<file path="config.mk">
export PLATFORM = asap7
export DESIGN_NAME = axi_alu_cmd_master_flat
export DESIGN_NICKNAME = d
export VERILOG_FILES = /design/src/rtl/axi_alu_pkg.sv /design/src/rtl/axi_alu_cmd_master_if.sv /design/src/rtl/axi_wait_watchdog.sv /design/src/rtl/axi_alu_cmd_master.sv /design/src/flat_wrapper.sv
export SDC_FILE = /design/constraint.sdc
export NUM_CORES = 1
export LEC_CHECK = 0
export ABC_AREA = 1
export BUFFER_PORTS_ARGS = -buffer_cell BUFx2_ASAP7_75t_R
export CAP_MARGIN = 20
export CORE_UTILIZATION = 57
export CORNER = WC
export DETAILED_ROUTE_END_ITERATION = 10
export PLACE_DENSITY = 0.87
export SLEW_MARGIN = 20
export SYNTH_ARGS = -nofsm -noshare
export SYNTH_HDL_FRONTEND = slang
export SYNTH_SLANG_ARGS = --single-unit
</file>
<file path="constraint.sdc">
# times in ps, capacitances in fF
create_clock -name clk -period 882 [get_ports clk]
set_input_delay 44.1 -clock clk [delete_from_list [all_inputs] [get_ports clk]]
set_output_delay 44.1 -clock clk [all_outputs]
set_load 3 [all_outputs]
</file>
<file path="src/rtl/axi_alu_pkg.sv">
// Shared types and AXI constants for the ALU command master.
package axi_alu_pkg;

  typedef enum logic [2:0] {
    IDLE = 3'd0,
    AW   = 3'd1,
    W    = 3'd2,
    B    = 3'd3,
    AR   = 3'd4,
    R    = 3'd5,
    DONE = 3'd6
  } cmd_state_t;

  localparam logic [1:0] BURST_INCR  = 2'b01;
  localparam logic [1:0] RESP_OKAY   = 2'b00;
  localparam int         BURST_BEATS = 4;
  localparam int         RESULT_BEAT = 3;

endpackage

</file>
<file path="src/rtl/axi_alu_cmd_master_if.sv">
// Command/result port plus AXI AW/W/B/AR/R channels between the master and its slave.
interface axi_alu_cmd_master_if #(
  parameter int ADDR_WIDTH = 32,
  parameter int DATA_WIDTH = 8
);
  logic                  cmd_valid, cmd_ready;
  logic [ADDR_WIDTH-1:0] cmd_addr;
  logic [DATA_WIDTH-1:0] cmd_op1, cmd_op2, cmd_opcode;
  logic                  res_valid, res_ready, res_err;
  logic [DATA_WIDTH-1:0] res_data;
  logic [ADDR_WIDTH-1:0] awaddr, araddr;
  logic [3:0]            awlen, arlen;
  logic [2:0]            awsize, arsize;
  logic [1:0]            awburst, arburst;
  logic                  awvalid, awready, arvalid, arready;
  logic [DATA_WIDTH-1:0] wdata, rdata;
  logic                  wlast, wvalid, wready;
  logic [1:0]            bresp, rresp;
  logic                  bvalid, bready;
  logic                  rlast, rvalid, rready;

  modport master (
    input  cmd_valid, cmd_addr, cmd_op1, cmd_op2, cmd_opcode, res_ready,
    output cmd_ready, res_valid, res_data, res_err,
    output awaddr, awlen, awsize, awburst, awvalid, input awready,
    output wdata, wlast, wvalid, input wready,
    input  bresp, bvalid, output bready,
    output araddr, arlen, arsize, arburst, arvalid, input arready,
    input  rdata, rresp, rlast, rvalid, output rready
  );

  modport slave (
    output cmd_valid, cmd_addr, cmd_op1, cmd_op2, cmd_opcode, res_ready,
    input  cmd_ready, res_valid, res_data, res_err,
    input  awaddr, awlen, awsize, awburst, awvalid, output awready,
    input  wdata, wlast, wvalid, output wready,
    output bresp, bvalid, input bready,
    input  araddr, arlen, arsize, arburst, arvalid, output arready,
    output rdata, rresp, rlast, rvalid, input rready
  );
endinterface

</file>
<file path="src/rtl/axi_wait_watchdog.sv">
// Per-channel wait watchdog; only built with AXI_ALU_CMD_MASTER_TIMEOUT_EN.
`ifdef AXI_ALU_CMD_MASTER_TIMEOUT_EN
module axi_wait_watchdog #(
  parameter int TIMEOUT_CYCLES = 255
) (
  input  logic clk,
  input  logic rst,
  input  logic active,
  input  logic kick,
  output logic expired
);
  localparam int CW = $clog2(TIMEOUT_CYCLES + 1);
  logic [CW-1:0] cnt;

  always_ff @(posedge clk) begin
    if (rst || !active || kick) cnt <= '0;
    else                        cnt <= cnt + 1'b1;
  end

  // Fires on the edge that would complete the TIMEOUT_CYCLES-th idle wait cycle.
  assign expired = active && !kick && (cnt == CW'(TIMEOUT_CYCLES - 1));
endmodule
`endif

</file>
<file path="src/rtl/axi_alu_cmd_master.sv">
// Drives one 4-beat INCR write then read-back per ALU command; returns beat 3.
// Optional watchdog: define AXI_ALU_CMD_MASTER_TIMEOUT_EN.
module axi_alu_cmd_master
  import axi_alu_pkg::*;
#(
  parameter int ADDR_WIDTH     = 32,
  parameter int DATA_WIDTH     = 8,
  parameter int TIMEOUT_CYCLES = 255
) (
  input logic                  clk,
  input logic                  rst,
  axi_alu_cmd_master_if.master bus
);
  localparam logic [1:0] LAST = 2'(RESULT_BEAT);

  typedef struct packed {
    cmd_state_t            state;
    logic [1:0]            cnt;
    logic                  err, ovr;
    logic [ADDR_WIDTH-1:0] addr;
    logic [DATA_WIDTH-1:0] op1, op2, opcode, wdata, res_data;
    logic                  awvalid, wvalid, wlast, bready, arvalid, rready, res_valid;
  } regs_t;

  regs_t r, nx;
  logic  expired;

  function automatic logic [DATA_WIDTH-1:0] beat(input regs_t s, input logic [1:0] idx);
    case (idx)
      2'd0:    return s.op1;
      2'd1:    return s.op2;
      2'd2:    return s.opcode;
      default: return '0;
    endcase
  endfunction

`ifdef AXI_ALU_CMD_MASTER_TIMEOUT_EN
  logic hs, active;
  assign hs = (r.awvalid & bus.awready) | (r.wvalid & bus.wready) | (r.bready & bus.bvalid)
            | (r.arvalid & bus.arready) | (r.rready & bus.rvalid);
  assign active = r.state inside {AW, W, B, AR, R};
  axi_wait_watchdog #(.TIMEOUT_CYCLES(TIMEOUT_CYCLES)) u_wdog (
    .clk(clk), .rst(rst), .active(active), .kick(hs), .expired(expired)
  );
`else
  localparam int unused_timeout = TIMEOUT_CYCLES;
  assign expired = 1'b0;
`endif

  always_ff @(posedge clk) begin
    if (rst) r <= '0;
    else     r <= nx;
  end

  always_comb begin
    nx = r;
    unique case (r.state)
      IDLE: if (bus.cmd_valid) begin
        nx.state    = AW;
        nx.addr     = bus.cmd_addr;
        nx.op1      = bus.cmd_op1;
        nx.op2      = bus.cmd_op2;
        nx.opcode   = bus.cmd_opcode;
        nx.err      = 1'b0;
        nx.res_data = '0;
        nx.cnt      = '0;
        nx.awvalid  = 1'b1;
      end
      AW: if (bus.awready) begin
        nx.awvalid = 1'b0;
        nx.wvalid  = 1'b1;
        nx.wdata   = r.op1;
        nx.wlast   = 1'b0;
        nx.cnt     = '0;
        nx.state   = W;
      end
      W: if (bus.wready) begin
        if (r.cnt == LAST) begin
          nx.wvalid = 1'b0;
          nx.wlast  = 1'b0;
          nx.bready = 1'b1;
          nx.state  = B;
        end else begin
          nx.cnt   = r.cnt + 2'd1;
          nx.wdata = beat(r, r.cnt + 2'd1);
          nx.wlast = (r.cnt + 2'd1) == LAST;
        end
      end
      B: if (bus.bvalid) begin
        if (bus.bresp != RESP_OKAY) nx.err = 1'b1;
        nx.bready  = 1'b0;
        nx.arvalid = 1'b1;
        nx.state   = AR;
      end
      AR: if (bus.arready) begin
        nx.arvalid = 1'b0;
        nx.cnt     = '0;
        nx.ovr     = 1'b0;
        nx.rready  = 1'b1;
        nx.state   = R;
      end
      R: if (bus.rvalid) begin
        if (bus.rresp != RESP_OKAY) nx.err = 1'b1;
        if (r.cnt == LAST && !r.ovr) nx.res_data = bus.rdata;
        // Overlong bursts park the counter at 3 and drain until rlast.
        if (bus.rlast) begin
          if (r.cnt != LAST) nx.err = 1'b1;
          nx.rready    = 1'b0;
          nx.res_valid = 1'b1;
          nx.state     = DONE;
        end else if (r.cnt == LAST) begin
          nx.err = 1'b1;
          nx.ovr = 1'b1;
        end else begin
          nx.cnt = r.cnt + 2'd1;
        end
      end
      DONE: if (bus.res_ready) begin
        nx.res_valid = 1'b0;
        nx.state     = IDLE;
      end
      default: nx = '0;
    endcase
    if (expired) begin
      nx.awvalid   = 1'b0;
      nx.wvalid    = 1'b0;
      nx.wlast     = 1'b0;
      nx.bready    = 1'b0;
      nx.arvalid   = 1'b0;
      nx.rready    = 1'b0;
      nx.err       = 1'b1;
      nx.res_data  = '0;
      nx.res_valid = 1'b1;
      nx.state     = DONE;
    end
  end

  assign bus.cmd_ready = (r.state == IDLE);
  assign bus.res_valid = r.res_valid;
  assign bus.res_data  = r.res_data;
  assign bus.res_err   = r.err;
  assign bus.awaddr    = r.addr;
  assign bus.awlen     = 4'(BURST_BEATS - 1);
  assign bus.awsize    = 3'd0;
  assign bus.awburst   = BURST_INCR;
  assign bus.awvalid   = r.awvalid;
  assign bus.wdata     = r.wdata;
  assign bus.wlast     = r.wlast;
  assign bus.wvalid    = r.wvalid;
  assign bus.bready    = r.bready;
  assign bus.araddr    = r.addr;
  assign bus.arlen     = 4'(BURST_BEATS - 1);
  assign bus.arsize    = 3'd0;
  assign bus.arburst   = BURST_INCR;
  assign bus.arvalid   = r.arvalid;
  assign bus.rready    = r.rready;
endmodule

</file>
<file path="src/flat_wrapper.sv">
// flat-port wrapper written by rule: the top's interface ports become plain ports
module axi_alu_cmd_master_flat import axi_alu_pkg::*;
#(
  parameter int ADDR_WIDTH     = 32,
  parameter int DATA_WIDTH     = 8,
  parameter int TIMEOUT_CYCLES = 255
)
  (clk, rst, bus_cmd_valid, bus_cmd_addr, bus_cmd_op1, bus_cmd_op2, bus_cmd_opcode, bus_res_ready, bus_cmd_ready, bus_res_valid, bus_res_data, bus_res_err, bus_awaddr, bus_awlen, bus_awsize, bus_awburst, bus_awvalid, bus_awready, bus_wdata, bus_wlast, bus_wvalid, bus_wready, bus_bresp, bus_bvalid, bus_bready, bus_araddr, bus_arlen, bus_arsize, bus_arburst, bus_arvalid, bus_arready, bus_rdata, bus_rresp, bus_rlast, bus_rvalid, bus_rready);
  axi_alu_cmd_master_if #(.ADDR_WIDTH(ADDR_WIDTH), .DATA_WIDTH(DATA_WIDTH)) bus_i ();
  input logic clk;
  input logic rst;
  input wire logic [$bits(bus_i.cmd_valid)-1:0] bus_cmd_valid;
  input wire logic [$bits(bus_i.cmd_addr)-1:0] bus_cmd_addr;
  input wire logic [$bits(bus_i.cmd_op1)-1:0] bus_cmd_op1;
  input wire logic [$bits(bus_i.cmd_op2)-1:0] bus_cmd_op2;
  input wire logic [$bits(bus_i.cmd_opcode)-1:0] bus_cmd_opcode;
  input wire logic [$bits(bus_i.res_ready)-1:0] bus_res_ready;
  output wire logic [$bits(bus_i.cmd_ready)-1:0] bus_cmd_ready;
  output wire logic [$bits(bus_i.res_valid)-1:0] bus_res_valid;
  output wire logic [$bits(bus_i.res_data)-1:0] bus_res_data;
  output wire logic [$bits(bus_i.res_err)-1:0] bus_res_err;
  output wire logic [$bits(bus_i.awaddr)-1:0] bus_awaddr;
  output wire logic [$bits(bus_i.awlen)-1:0] bus_awlen;
  output wire logic [$bits(bus_i.awsize)-1:0] bus_awsize;
  output wire logic [$bits(bus_i.awburst)-1:0] bus_awburst;
  output wire logic [$bits(bus_i.awvalid)-1:0] bus_awvalid;
  input wire logic [$bits(bus_i.awready)-1:0] bus_awready;
  output wire logic [$bits(bus_i.wdata)-1:0] bus_wdata;
  output wire logic [$bits(bus_i.wlast)-1:0] bus_wlast;
  output wire logic [$bits(bus_i.wvalid)-1:0] bus_wvalid;
  input wire logic [$bits(bus_i.wready)-1:0] bus_wready;
  input wire logic [$bits(bus_i.bresp)-1:0] bus_bresp;
  input wire logic [$bits(bus_i.bvalid)-1:0] bus_bvalid;
  output wire logic [$bits(bus_i.bready)-1:0] bus_bready;
  output wire logic [$bits(bus_i.araddr)-1:0] bus_araddr;
  output wire logic [$bits(bus_i.arlen)-1:0] bus_arlen;
  output wire logic [$bits(bus_i.arsize)-1:0] bus_arsize;
  output wire logic [$bits(bus_i.arburst)-1:0] bus_arburst;
  output wire logic [$bits(bus_i.arvalid)-1:0] bus_arvalid;
  input wire logic [$bits(bus_i.arready)-1:0] bus_arready;
  input wire logic [$bits(bus_i.rdata)-1:0] bus_rdata;
  input wire logic [$bits(bus_i.rresp)-1:0] bus_rresp;
  input wire logic [$bits(bus_i.rlast)-1:0] bus_rlast;
  input wire logic [$bits(bus_i.rvalid)-1:0] bus_rvalid;
  output wire logic [$bits(bus_i.rready)-1:0] bus_rready;
  assign bus_i.cmd_valid = bus_cmd_valid;
  assign bus_i.cmd_addr = bus_cmd_addr;
  assign bus_i.cmd_op1 = bus_cmd_op1;
  assign bus_i.cmd_op2 = bus_cmd_op2;
  assign bus_i.cmd_opcode = bus_cmd_opcode;
  assign bus_i.res_ready = bus_res_ready;
  assign bus_cmd_ready = bus_i.cmd_ready;
  assign bus_res_valid = bus_i.res_valid;
  assign bus_res_data = bus_i.res_data;
  assign bus_res_err = bus_i.res_err;
  assign bus_awaddr = bus_i.awaddr;
  assign bus_awlen = bus_i.awlen;
  assign bus_awsize = bus_i.awsize;
  assign bus_awburst = bus_i.awburst;
  assign bus_awvalid = bus_i.awvalid;
  assign bus_i.awready = bus_awready;
  assign bus_wdata = bus_i.wdata;
  assign bus_wlast = bus_i.wlast;
  assign bus_wvalid = bus_i.wvalid;
  assign bus_i.wready = bus_wready;
  assign bus_i.bresp = bus_bresp;
  assign bus_i.bvalid = bus_bvalid;
  assign bus_bready = bus_i.bready;
  assign bus_araddr = bus_i.araddr;
  assign bus_arlen = bus_i.arlen;
  assign bus_arsize = bus_i.arsize;
  assign bus_arburst = bus_i.arburst;
  assign bus_arvalid = bus_i.arvalid;
  assign bus_i.arready = bus_arready;
  assign bus_i.rdata = bus_rdata;
  assign bus_i.rresp = bus_rresp;
  assign bus_i.rlast = bus_rlast;
  assign bus_i.rvalid = bus_rvalid;
  assign bus_rready = bus_i.rready;
  axi_alu_cmd_master #(.ADDR_WIDTH(ADDR_WIDTH), .DATA_WIDTH(DATA_WIDTH), .TIMEOUT_CYCLES(TIMEOUT_CYCLES)) u_core (.clk(clk), .rst(rst), .bus(bus_i));
endmodule
</file>
==> results.tsv, run 1 <==
stage	metric	value	unit
yosys	synth_ff_type	DFFHQNx1	
placement	port-buffer-count	166	
critical_path	critPathMaxFanout	32	
route	remaining_drc_errors	0	
global_route	grt_pass1_vias	5435	
yosys	synth.distinct_cells	32	
critical_path	reg2reg_to	u_core.r[30]	
power_and_ir_drop	cellPowerDensity	5230	nW/um2
yosys	synth_most_common_cell	BUFx2	
yosys	synth_seq_cells	86	
run	maxCapViolations	0	
final_layout	nets	898	
yosys	synth_async_sr_flop_share	0	%
yosys	yosysTopAreaCell	DFFHQNx1	
global_route	grt_pass1_wl	2490	um
route	wl_m2	549	um
final_layout	diodes	0	
clock_tree	cts.sinks	86	
timing	setup_violations	0	
critical_path	regToRegStartpoint	u_core.r[84]	
yosys	postSynthCellCount	689	
hold_path	holdPathEnd	u_core.bus.res_data[0]	
final_layout	drive_gt1_share	37.8	%
global_route	gr-usage-all-layers	10.1	%
clock_tree	htreeDepth	3	
die	core	135	um2
timing	finalCritPeriodShare	80.7	%
placement	dp_hpwl	1150	um
hold_path	min_from	bus_rdata[0]	
clock_tree	worstSkewPairLatency	97	ps
power_and_ir_drop	p_int	262	uW
route	first_pass_iters	4	
die	rows	43	
yosys	synth.area.top_cells	DFFHQNx1, NAND2x1, BUFx2, AO21x1, INVx1	
route	routed_wl	1560	um
critical_path	critPathRequiredTime	838	ps
status	status	complete, no violations	
global_route	gr-total-overflow	0	
route	avgRoutedWirePerCell	1.71	um
route	first_iter_violations	171	
critical_path	r2r_slack	173	ps
route	wl_m3	784	um
power_and_ir_drop	leakage	1.07	uW
clock_tree	cts_setup_buffers	0	
die	dieArea	188	um2
timing	clock_skew	6.61	ps
global_route	grt_max_degree	43	
clock_tree	numCtsBuffers	9	
route	vias_per_cell	6.34	
timing	timing.hold.ws	4.53	ps
final_layout	area_growth	14.7	%
route	ant_nets	0	
clock_tree	clkTransAtPathRegs	42	ps
critical_path	critical_path_class	flop to output port	
yosys	synth_top_area_share	32.1	%
die	die_h	13.7	um
timing	worstMarginPinSlew	208	ps
power_and_ir_drop	combPwrFrac	54.5	%
die	fp.dieW	13.7	um
power_and_ir_drop	vdd_drop_max	2.43	mV
power_and_ir_drop	p_switching	206	uW
yosys	synth_common_cells	BUFx2, NAND2x1, INVx1	
timing	clock.fmax	1.40	GHz
power_and_ir_drop	total_power	468	uW
clock_tree	ctsRootBufferMaster	BUFx4	
die	start_util	57.6	%
placement	gp_congestion	0.572	
power_and_ir_drop	pwr-share-seq	32.8	%
timing	tns	0	ps
hold_path	hold_path_class	input pin to flop	
route	vias	5777	
timing	timing_max_transition_violations_final	0	
route	wl_m4	139	um
timing	relSlewSlack	34.9	%
power_and_ir_drop	pwr-share-clk	12.7	%
critical_path	endpoint_kind	output port	
hold_path	hold_depth	4	
timing	rsz0062_at_grt	false	
yosys	yosysWarnings	1	
yosys	syn_area_per_cell	0.113	um2
final_layout	fillCellCount	655	
critical_path	cp.arrival	668	ps
yosys	syn_area	78.1	um2
timing	hold_viol_final	0	
power_and_ir_drop	swShare	43.9	%
yosys	ys_seq_area_share	32.1	%
clock_tree	clk_path_buf_depth	2	
timing	period_needed	712	ps
critical_path	worst_setup_path_start_kind	flop	
critical_path	rr_worst_depth	7	
clock_tree	cts_tree	done	
die	ios	185	
how the worst max path moves through the flow:
stage                      start               endpoint  cells after the start
floorplan           u_core.r[83]  u_core.bus.araddr[17]                      9
global placement    u_core.r[84]           u_core.r[44]                      7
detailed placement  u_core.r[84]           u_core.r[42]                      7
CTS                 u_core.r[84]          bus_cmd_ready                      4
global route        u_core.r[84]          bus_cmd_ready                      4
finish              u_core.r[84]          bus_cmd_ready                      4
repair_timing:
action	in CTS	in global routing
resized for setup	0	0
hold endpoints to repair	65	2
hold buffers	63	2
endpoints found under the setup margin	0	0
per-layer routing:
layer,vias up,share of wire (%),global-route usage [%]
M7,-,0,0
M3,383,50,20.9
M6,0,0,0
M4,122,8.9,3.04
M1,2334,-,-
M2,2938,35,20.6
M5,0,5.5,4.34
layout by cell type, fill, tap and decap left out, drive strengths merged:
| cell type | synthesis | final |
|---|---|---|
| OA21 | 7 | 7 |
| AOI22 | 1 | 1 |
| AO21 | 71 | 71 |
| AND3 | 63 | 63 |
| INV | 100 | 105 |
| AND2 | 7 | 7 |
| TIELO | 1 | 12 |
| AOI21 | 29 | 29 |
| NAND2 | 101 | 101 |
| CKINVDC | 0 | 1 |
| NOR2 | 19 | 19 |
| OR2 | 1 | 1 |
| NAND3 | 13 | 13 |
| AO22 | 8 | 8 |
| OR3 | 10 | 10 |
| AOI211 | 3 | 3 |
| TIEHI | 1 | 6 |
| NOR3 | 4 | 4 |
| DFFHQN | 86 | 86 |
| AND4 | 2 | 2 |
| OAI21 | 30 | 30 |
| BUF | 132 | 246 |
kinds of logic after synthesis:
kind of cell | synth area share, %
buf+inv | 20.0
simple gates | 27.9
compound gates | 19.9
flops | 32.1
other cells | 0.112
power by group through the flow:
| stage | Combinational, uW | Clock (uW) | Sequential [uW] |
|---|---|---|---|
| after floorplan | 247 | 0 | 152 |
| after global placement | 246 | 0 | 157 |
| after detailed placement | 250 | 0 | 158 |
| after CTS | 254 | 60.0 | 154 |
| after global routing | 267 | 62.7 | 155 |
| final | 255 | 59.6 | 154 |
flip-flops by register name, summed over array words and instances (netlist names):
name	count
u_core.r	30
u_core.bus.wdata	8
u_core.bus.rready	1
u_core.bus.wlast	1
u_core.bus.res_data	8
u_core.bus.araddr	32
u_core.bus.awvalid	1
u_core.bus.arvalid	1
u_core.bus.res_err	1
u_core.bus.wvalid	1
u_core.bus.res_valid	1
u_core.bus.bready	1
worst max-delay path, stage by stage (launching register included):
cell and delay, ps:
DFFHQNx1 169, INVx2 85, NOR2x2 109, BUFx2 127, BUFx2 69
stage by stage:
step / setup slack, ps / util [%] / instances / area (um2)
final: 170 / 66.1 / 911 / 89.6
after global routing: 149 / 66.1 / 911 / 89.6
after CTS: 177 / 66.0 / 909 / 89.4
after detailed placement: 194 / 61.1 / 830 / 82.7
after global placement: 210 / 61.1 / 830 / 82.7
after floorplan: 469 / - / 705 / 78.8
layout make-up:
class / instances / area, um2 / share of cell area, %
Multi-Input combinational cell: 369 / 37.3 / 41.6
Inverter: 100 / 4.51 / 5.03
Clock buffer: 10 / 1.36 / 1.51
Clock inverter: 6 / 0.714 / 0.798
Tap cell: 86 / 2.51 / 2.80
Timing Repair Buffer: 236 / 17.3 / 19.3
Sequential cell: 86 / 25.1 / 28.0
Tie cell: 18 / 0.787 / 0.879
No activity file was read; power rests on OpenSTA's default activity.
==> run 2: changes to the inputs <==
--- a/config.mk
+++ b/config.mk
@@ -8,10 +8,10 @@
 export ABC_AREA = 1
 export BUFFER_PORTS_ARGS = -buffer_cell BUFx2_ASAP7_75t_R
 export CAP_MARGIN = 20
-export CORE_UTILIZATION = 57
+export CORE_UTILIZATION = 48
 export CORNER = WC
 export DETAILED_ROUTE_END_ITERATION = 10
-export PLACE_DENSITY = 0.87
+export PLACE_DENSITY = 0.79
 export SLEW_MARGIN = 20
 export SYNTH_ARGS = -nofsm -noshare
 export SYNTH_HDL_FRONTEND = slang
==> constraint.sdc (replaced) <==
# times in ps, capacitances in fF
create_clock -name clk -period 653 [get_ports clk]
set_input_delay 32.65 -clock clk [delete_from_list [all_inputs] [get_ports clk]]
set_output_delay 32.65 -clock clk [all_outputs]
set_load 3 [all_outputs]
==> results.tsv, run 2 (synthesis gave the netlist of run 1 again) <==
stage	metric	value	unit	change
critical_path	cp.arrival	518	ps	-150 ps
placement	placed_area	83.7	um2	+1.1%
final_layout	design_area	91.7	um2	+2.4%
power_and_ir_drop	p_int	386	uW	+48%
power_and_ir_drop	total_power	666	uW	+42%
power_and_ir_drop	combPwrFrac	54.2	%	-0.3 points
final_layout	area_growth	17.4	%	
hold_path	min_from	bus_cmd_opcode[3]		
power_and_ir_drop	swShare	41.8	%	-2.1 points
timing	finalCritPeriodShare	84.3	%	
critical_path	critPathRequiredTime	620	ps	-218 ps
power_and_ir_drop	leakage	1.12	uW	+4.1%
clock_tree	cts_tree	done		
final_layout	largest_reg_flops	32		unchanged
power_and_ir_drop	vdd_drop_max	2.31	mV	-5.1%
die	ios	185		unchanged
critical_path	critPathMaxFanout	30		-6.3%
placement	port-buffer-count	166		unchanged
die	core	158	um2	+16%
route	routed_wl	1550	um	-0.32%
route	avgRoutedWirePerCell	1.67	um	-2.1%
run	maxCapViolations	0		unchanged
global_route	grt_pass1_vias	5417		-0.33%
global_route	grt_pass1_wl	2460	um	-1.2%
clock_tree	cts_setup_buffers	0		unchanged
timing	hold_viol_final	0		unchanged
final_layout	nets	909		+1.2%
timing	rsz0062_at_grt	false		
final_layout	instances_no_fill	928		+1.9%
placement	dp_hpwl	1130	um	-2.4%
placement	dp.cells	842		+1.4%
route	wl_m3	702	um	-10%
die	rows	46		+7.0%
route	ant_nets	0		unchanged
clock_tree	clk_path_buf_depth	2		unchanged
die	die_h	14.8	um	+7.7%
route	wl_m2	569	um	+3.6%
clock_tree	numCtsBuffers	9		unchanged
critical_path	critical_path_class	flop to output port		
final_layout	diodes	0		unchanged
placement	gp_congestion	0.556		-2.8%
route	vias_per_cell	6.14		-3.1%
critical_path	endpoint_kind	output port		
power_and_ir_drop	p_switching	279	uW	+35%
timing	relSlewSlack	30.6	%	-4.3 points
power_and_ir_drop	pwr-share-clk	15.3	%	+2.6 points
route	remaining_drc_errors	0		unchanged
final_layout	drive_gt1_share	38.6	%	+0.82 points
timing	timing_max_transition_violations_final	0		unchanged
hold_path	hold_path_class	input pin to flop		
status	status	complete, no violations		
clock_tree	htreeDepth	3		unchanged
clock_tree	cts.sinks	86		unchanged
clock_tree	worstSkewPairLatency	96	ps	about the same
final_layout	most-common-layout-cells	BUFx2, NAND2x1, INVx1		
die	start_util	49.5	%	-8.1 points
global_route	grt_max_degree	60		+40%
route	first_pass_iters	2		-2
clock_tree	ctsRootBufferMaster	BUFx4		
route	wl_m4	189	um	+36%
critical_path	worst_setup_path_start_kind	flop		
timing	tns	0	ps	unchanged
timing	setup_violations	0		unchanged
final_layout	final_util	58.2	%	-8.0 points
timing	worstMarginPinSlew	222	ps	+13.9 ps
global_route	gr-total-overflow	0		unchanged
timing	clock.fmax	1.82	GHz	
die	dieArea	218	um2	+16%
critical_path	regToRegStartpoint	u_core.r[85]		
route	vias	5701		-1.3%
timing	period_needed	550	ps	
power_and_ir_drop	cellPowerDensity	7260	nW/um2	+39%
global_route	gr-usage-all-layers	8.72	%	-1.3 points
route	first_iter_violations	146		-15%
critical_path	worstSetupStartpoint	u_core.r[85]		
timing	clock_skew	6.98	ps	+0.370 ps
clock_tree	clkTransAtPathRegs	42	ps	about the same
final_layout	mostFrequentLayoutCell	BUFx2		
power_and_ir_drop	pwr-share-seq	30.5	%	-2.3 points
die	fp.dieW	14.8	um	+7.7%
==> run 2: cell types whose count changed in the layout (fill, tap and decap cells not counted), sizes merged <==
cell,before,now
BUF,246,262
INV,105,101
CKINVDC,1,0
==> run 2: stage by stage <==
| step | setup slack [ps] | hold slack, ps |
|---|---|---|
| floorplan | 240 | 46.3 |
| global placement | 122 | 69.5 |
| detailed placement | 114 | 69.8 |
| CTS | 98.5 | 7.30 |
| global route | 85.1 | 2.97 |
| finish | 103 | 10.3 |
==> run 2: layout make-up <==
class | count | area (um2)
Tap cell | 92 | 2.68
Tie cell | 18 | 0.787
Timing Repair Buffer | 247 | 18.8
Inverter | 100 | 4.51
Sequential cell | 86 | 25.1
Fill cell | 799 | 65.9
Clock inverter | 1 | 0.117
Clock buffer | 15 | 2.39
Multi-Input combinational cell | 369 | 37.3
==> run 2: worst paths after layout <==
kind	endpoint	slack [ps]	cells past startpoint
hold / removal	u_core.r[26]	10	4
setup reg to reg	u_core.bus.araddr[16]	109	7
setup / recovery	bus_cmd_ready	103	6
hold reg to reg	u_core.bus.rready	87	1
==> run 2: worst max-delay path: stages (launching register included) <==
cell and delay, ps:
DFFHQNx1 131, NAND2x2 64, NOR2x2 38, BUFx3 44
BUFx12f 33, BUFx12f 43, BUFx2 46
==> run 2: layer usage <==
| layer | GRT usage [%] | part of all wire (%) | vias to the layer above |
|---|---|---|---|
| M7 | 0 | 0 | - |
| M6 | 0 | 0 | 0 |
| M5 | 3.07 | 6.0 | 0 |
| M4 | 3.61 | 12 | 100 |
| M3 | 16.7 | 45 | 363 |
| M2 | 19.3 | 37 | 2882 |
| M1 | - | - | 2356 |
==> run 2: power by group through the flow <==
| stage | Sequential, uW | Clock [uW] | Combinational (uW) |
|---|---|---|---|
| 6_report | 203 | 102 | 361 |
| 3_5_place_dp | 209 | 0 | 344 |
| 5_1_grt | 205 | 107 | 379 |
| 4_1_cts | 203 | 103 | 351 |
| 2_1_floorplan | 206 | 0 | 334 |
| 3_3_place_gp | 208 | 0 | 342 |
==> run 2: timing repair <==
action                                  CTS  global route
hold endpoints to repair                 65             0
hold buffers                             68             0
gates resized for setup                   0             0
endpoints found under the setup margin    0             0
==> run 3: changes to the inputs <==
--- a/config.mk
+++ b/config.mk
@@ -8,10 +8,10 @@
 export ABC_AREA = 1
 export BUFFER_PORTS_ARGS = -buffer_cell BUFx2_ASAP7_75t_R
 export CAP_MARGIN = 20
-export CORE_UTILIZATION = 48
+export CORE_UTILIZATION = 53
 export CORNER = WC
 export DETAILED_ROUTE_END_ITERATION = 10
-export PLACE_DENSITY = 0.79
+export PLACE_DENSITY = 0.82
 export SLEW_MARGIN = 20
 export SYNTH_ARGS = -nofsm -noshare
 export SYNTH_HDL_FRONTEND = slang
==> constraint.sdc (replaced) <==
# times in ps, capacitances in fF
create_clock -name clk -period 560 [get_ports clk]
set_input_delay 28 -clock clk [delete_from_list [all_inputs] [get_ports clk]]
set_output_delay 28 -clock clk [all_outputs]
set_load 3 [all_outputs]
==> results.tsv, run 3 (synthesis gave the netlist of run 1 again) <==
stage	metric	value	unit	change
power_and_ir_drop	vdd_drop_max	3.05	mV	+32%
timing	rsz0062_at_grt	false		
critical_path	crit_family	compound AO/OA/AOI/OAI gates		
timing	hold_viol_final	0		unchanged
timing	period_needed	501	ps	
route	vias_per_cell	6.26		+1.9%
critical_path	max_stage_delay	100	ps	-31 ps
route	first_pass_iters	4		+2
critical_path	crit_slowest_cell	DFFHQNx1		
final_layout	largest_reg_flops	32		unchanged
placement	dp.cells	839		-0.36%
die	fp.dieW	14.1	um	-4.2%
placement	gp_congestion	0.548		-1.4%
clock_tree	ctsRootBufferMaster	BUFx4		
power_and_ir_drop	p_int	449	uW	+16%
critical_path	cp.arrival	574	ps	+56 ps
die	dieArea	200	um2	-8.2%
power_and_ir_drop	cellPowerDensity	8420	nW/um2	+16%
final_layout	final_util	64.2	%	+6.1 points
route	vias	5845		+2.5%
clock_tree	htreeDepth	3		unchanged
power_and_ir_drop	pwr-share-clk	16.1	%	+0.8 points
power_and_ir_drop	p_switching	327	uW	+17%
die	core	144	um2	-8.8%
timing	worstMarginPinSlew	228	ps	+5.65 ps
final_layout	nets	919		+1.1%
critical_path	critPathMaxFanout	12		-60%
timing	timing_max_transition_violations_final	0		unchanged
route	first_iter_violations	153		+4.8%
clock_tree	worstSkewPairLatency	96	ps	about the same
route	routed_wl	1610	um	+3.5%
timing	relSlewSlack	28.8	%	-1.8 points
critical_path	path_buf_inv	2		-2
status	status	complete, no violations		
global_route	grt_pass1_vias	5638		+4.1%
critical_path	critPathRequiredTime	633	ps	+13 ps
die	rows	44		-4.3%
clock_tree	cts.sinks	86		unchanged
global_route	grt_max_degree	60		unchanged
timing	clock_skew	6.85	ps	-0.132 ps
final_layout	instances_no_fill	934		+0.65%
critical_path	endpoint_kind	flop		
route	remaining_drc_errors	0		unchanged
route	ant_nets	0		unchanged
die	start_util	54.3	%	+4.8 points
global_route	gr-total-overflow	0		unchanged
final_layout	area_growth	18.2	%	
power_and_ir_drop	swShare	42.1	%	+0.27 points
clock_tree	clkTransAtPathRegs	46	ps	+4 ps
clock_tree	cts_setup_buffers	0		unchanged
global_route	gr-usage-all-layers	9.69	%	+0.97 points
die	die_h	14.1	um	-4.2%
timing	tns	0	ps	unchanged
hold_path	hold_path_class	input pin to flop		
power_and_ir_drop	combPwrFrac	53.5	%	-0.7 points
final_layout	diodes	0		unchanged
clock_tree	numCtsBuffers	9		unchanged
clock_tree	cts_tree	done		
clock_tree	clk_path_buf_depth	2		unchanged
die	ios	185		unchanged
placement	port-buffer-count	166		unchanged
final_layout	drive_gt1_share	39.4	%	+0.73 points
power_and_ir_drop	pwr-share-seq	30.4	%	about the same
placement	dp_hpwl	1190	um	+5.9%
route	avgRoutedWirePerCell	1.72	um	+2.8%
critical_path	critical_path_class	flop to flop		
power_and_ir_drop	leakage	1.13	uW	+0.78%
final_layout	most-common-layout-cells	BUFx2, NAND2x1, INVx1		
timing	finalCritPeriodShare	89.4	%	
critical_path	worst_setup_path_start_kind	flop		
critical_path	path_cells	BUFx2 > NOR2x2 > NAND2x2 > OAI21x1 > INVx1 > AO21x1 > AOI21x1		
global_route	grt_pass1_wl	2520	um	+2.5%
run	maxCapViolations	0		unchanged
timing	setup_violations	0		unchanged
final_layout	mostFrequentLayoutCell	BUFx2		
timing	clock.fmax	2.00	GHz	
[run 3: power by group through the flow]
stage               clock network (uW)  registers, uW  logic, uW
floorplan                            0            240        389
global placement                     0            242        400
detailed placement                   0            243        406
CTS                                127            236        413
global route                       131            238        436
finish                             125            236        416
[run 3: per-layer routing]
layer	share of wire, %	wire length, um	track usage [%]	up-vias
M6	0	0	0	0
M5	6.3	101	4.12	0
M7	0	0	0	-
M4	10	160	2.98	120
M2	34	540	20.2	2943
M3	50	806	19.9	406
M1	-	-	-	2376
[run 3: worst paths after layout]
path | start | endpoint | slack [ps] | cells after the start
worst max-delay path | u_core.r[85] | u_core.bus.res_data[5] | 59 | 7
worst min-delay path | bus_cmd_addr[21] | u_core.bus.araddr[21] | 5 | 4
worst max register to register | u_core.r[85] | u_core.bus.res_data[5] | 59 | 7
worst min register to register | u_core.bus.rready | u_core.bus.rready | 86 | 1
[run 3: layout make-up]
class	instances	area [um2]
clock buffer	13	2.43
tap	88	2.57
tie	18	0.787
clock inverter	3	0.277
fill	702	51.4
inverter	100	4.51
timing repair buffer	257	19.3
sequential	86	25.1
multi-input combinational	369	37.3
[run 3: tightest hold or removal path, cell delays in order]
cell	delay (ps)
BUFx2	24
BUFx2	27
AO21x1	29
AND3x1	22
[run 3: what timing repair did]
action | 4_1_cts | 5_1_grt
resized for setup | 0 | 0
endpoints found under the hold margin | 65 | 15
hold buffers | 66 | 11
[run 3: stage by stage]
stage / total power, uW / setup slack [ps] / instance area [um2] / hold WS (ps)
after detailed placement: 649 / 71.2 / 83.5 / 78.7
after CTS: 776 / 63.9 / 91.1 / 1.22
after global routing: 805 / 44.3 / 92.3 / 0.0474
final: 777 / 59.4 / 92.3 / 4.87
after floorplan: 629 / 147 / 78.8 / 41.7
after global placement: 643 / 83.4 / 83.5 / 78.8
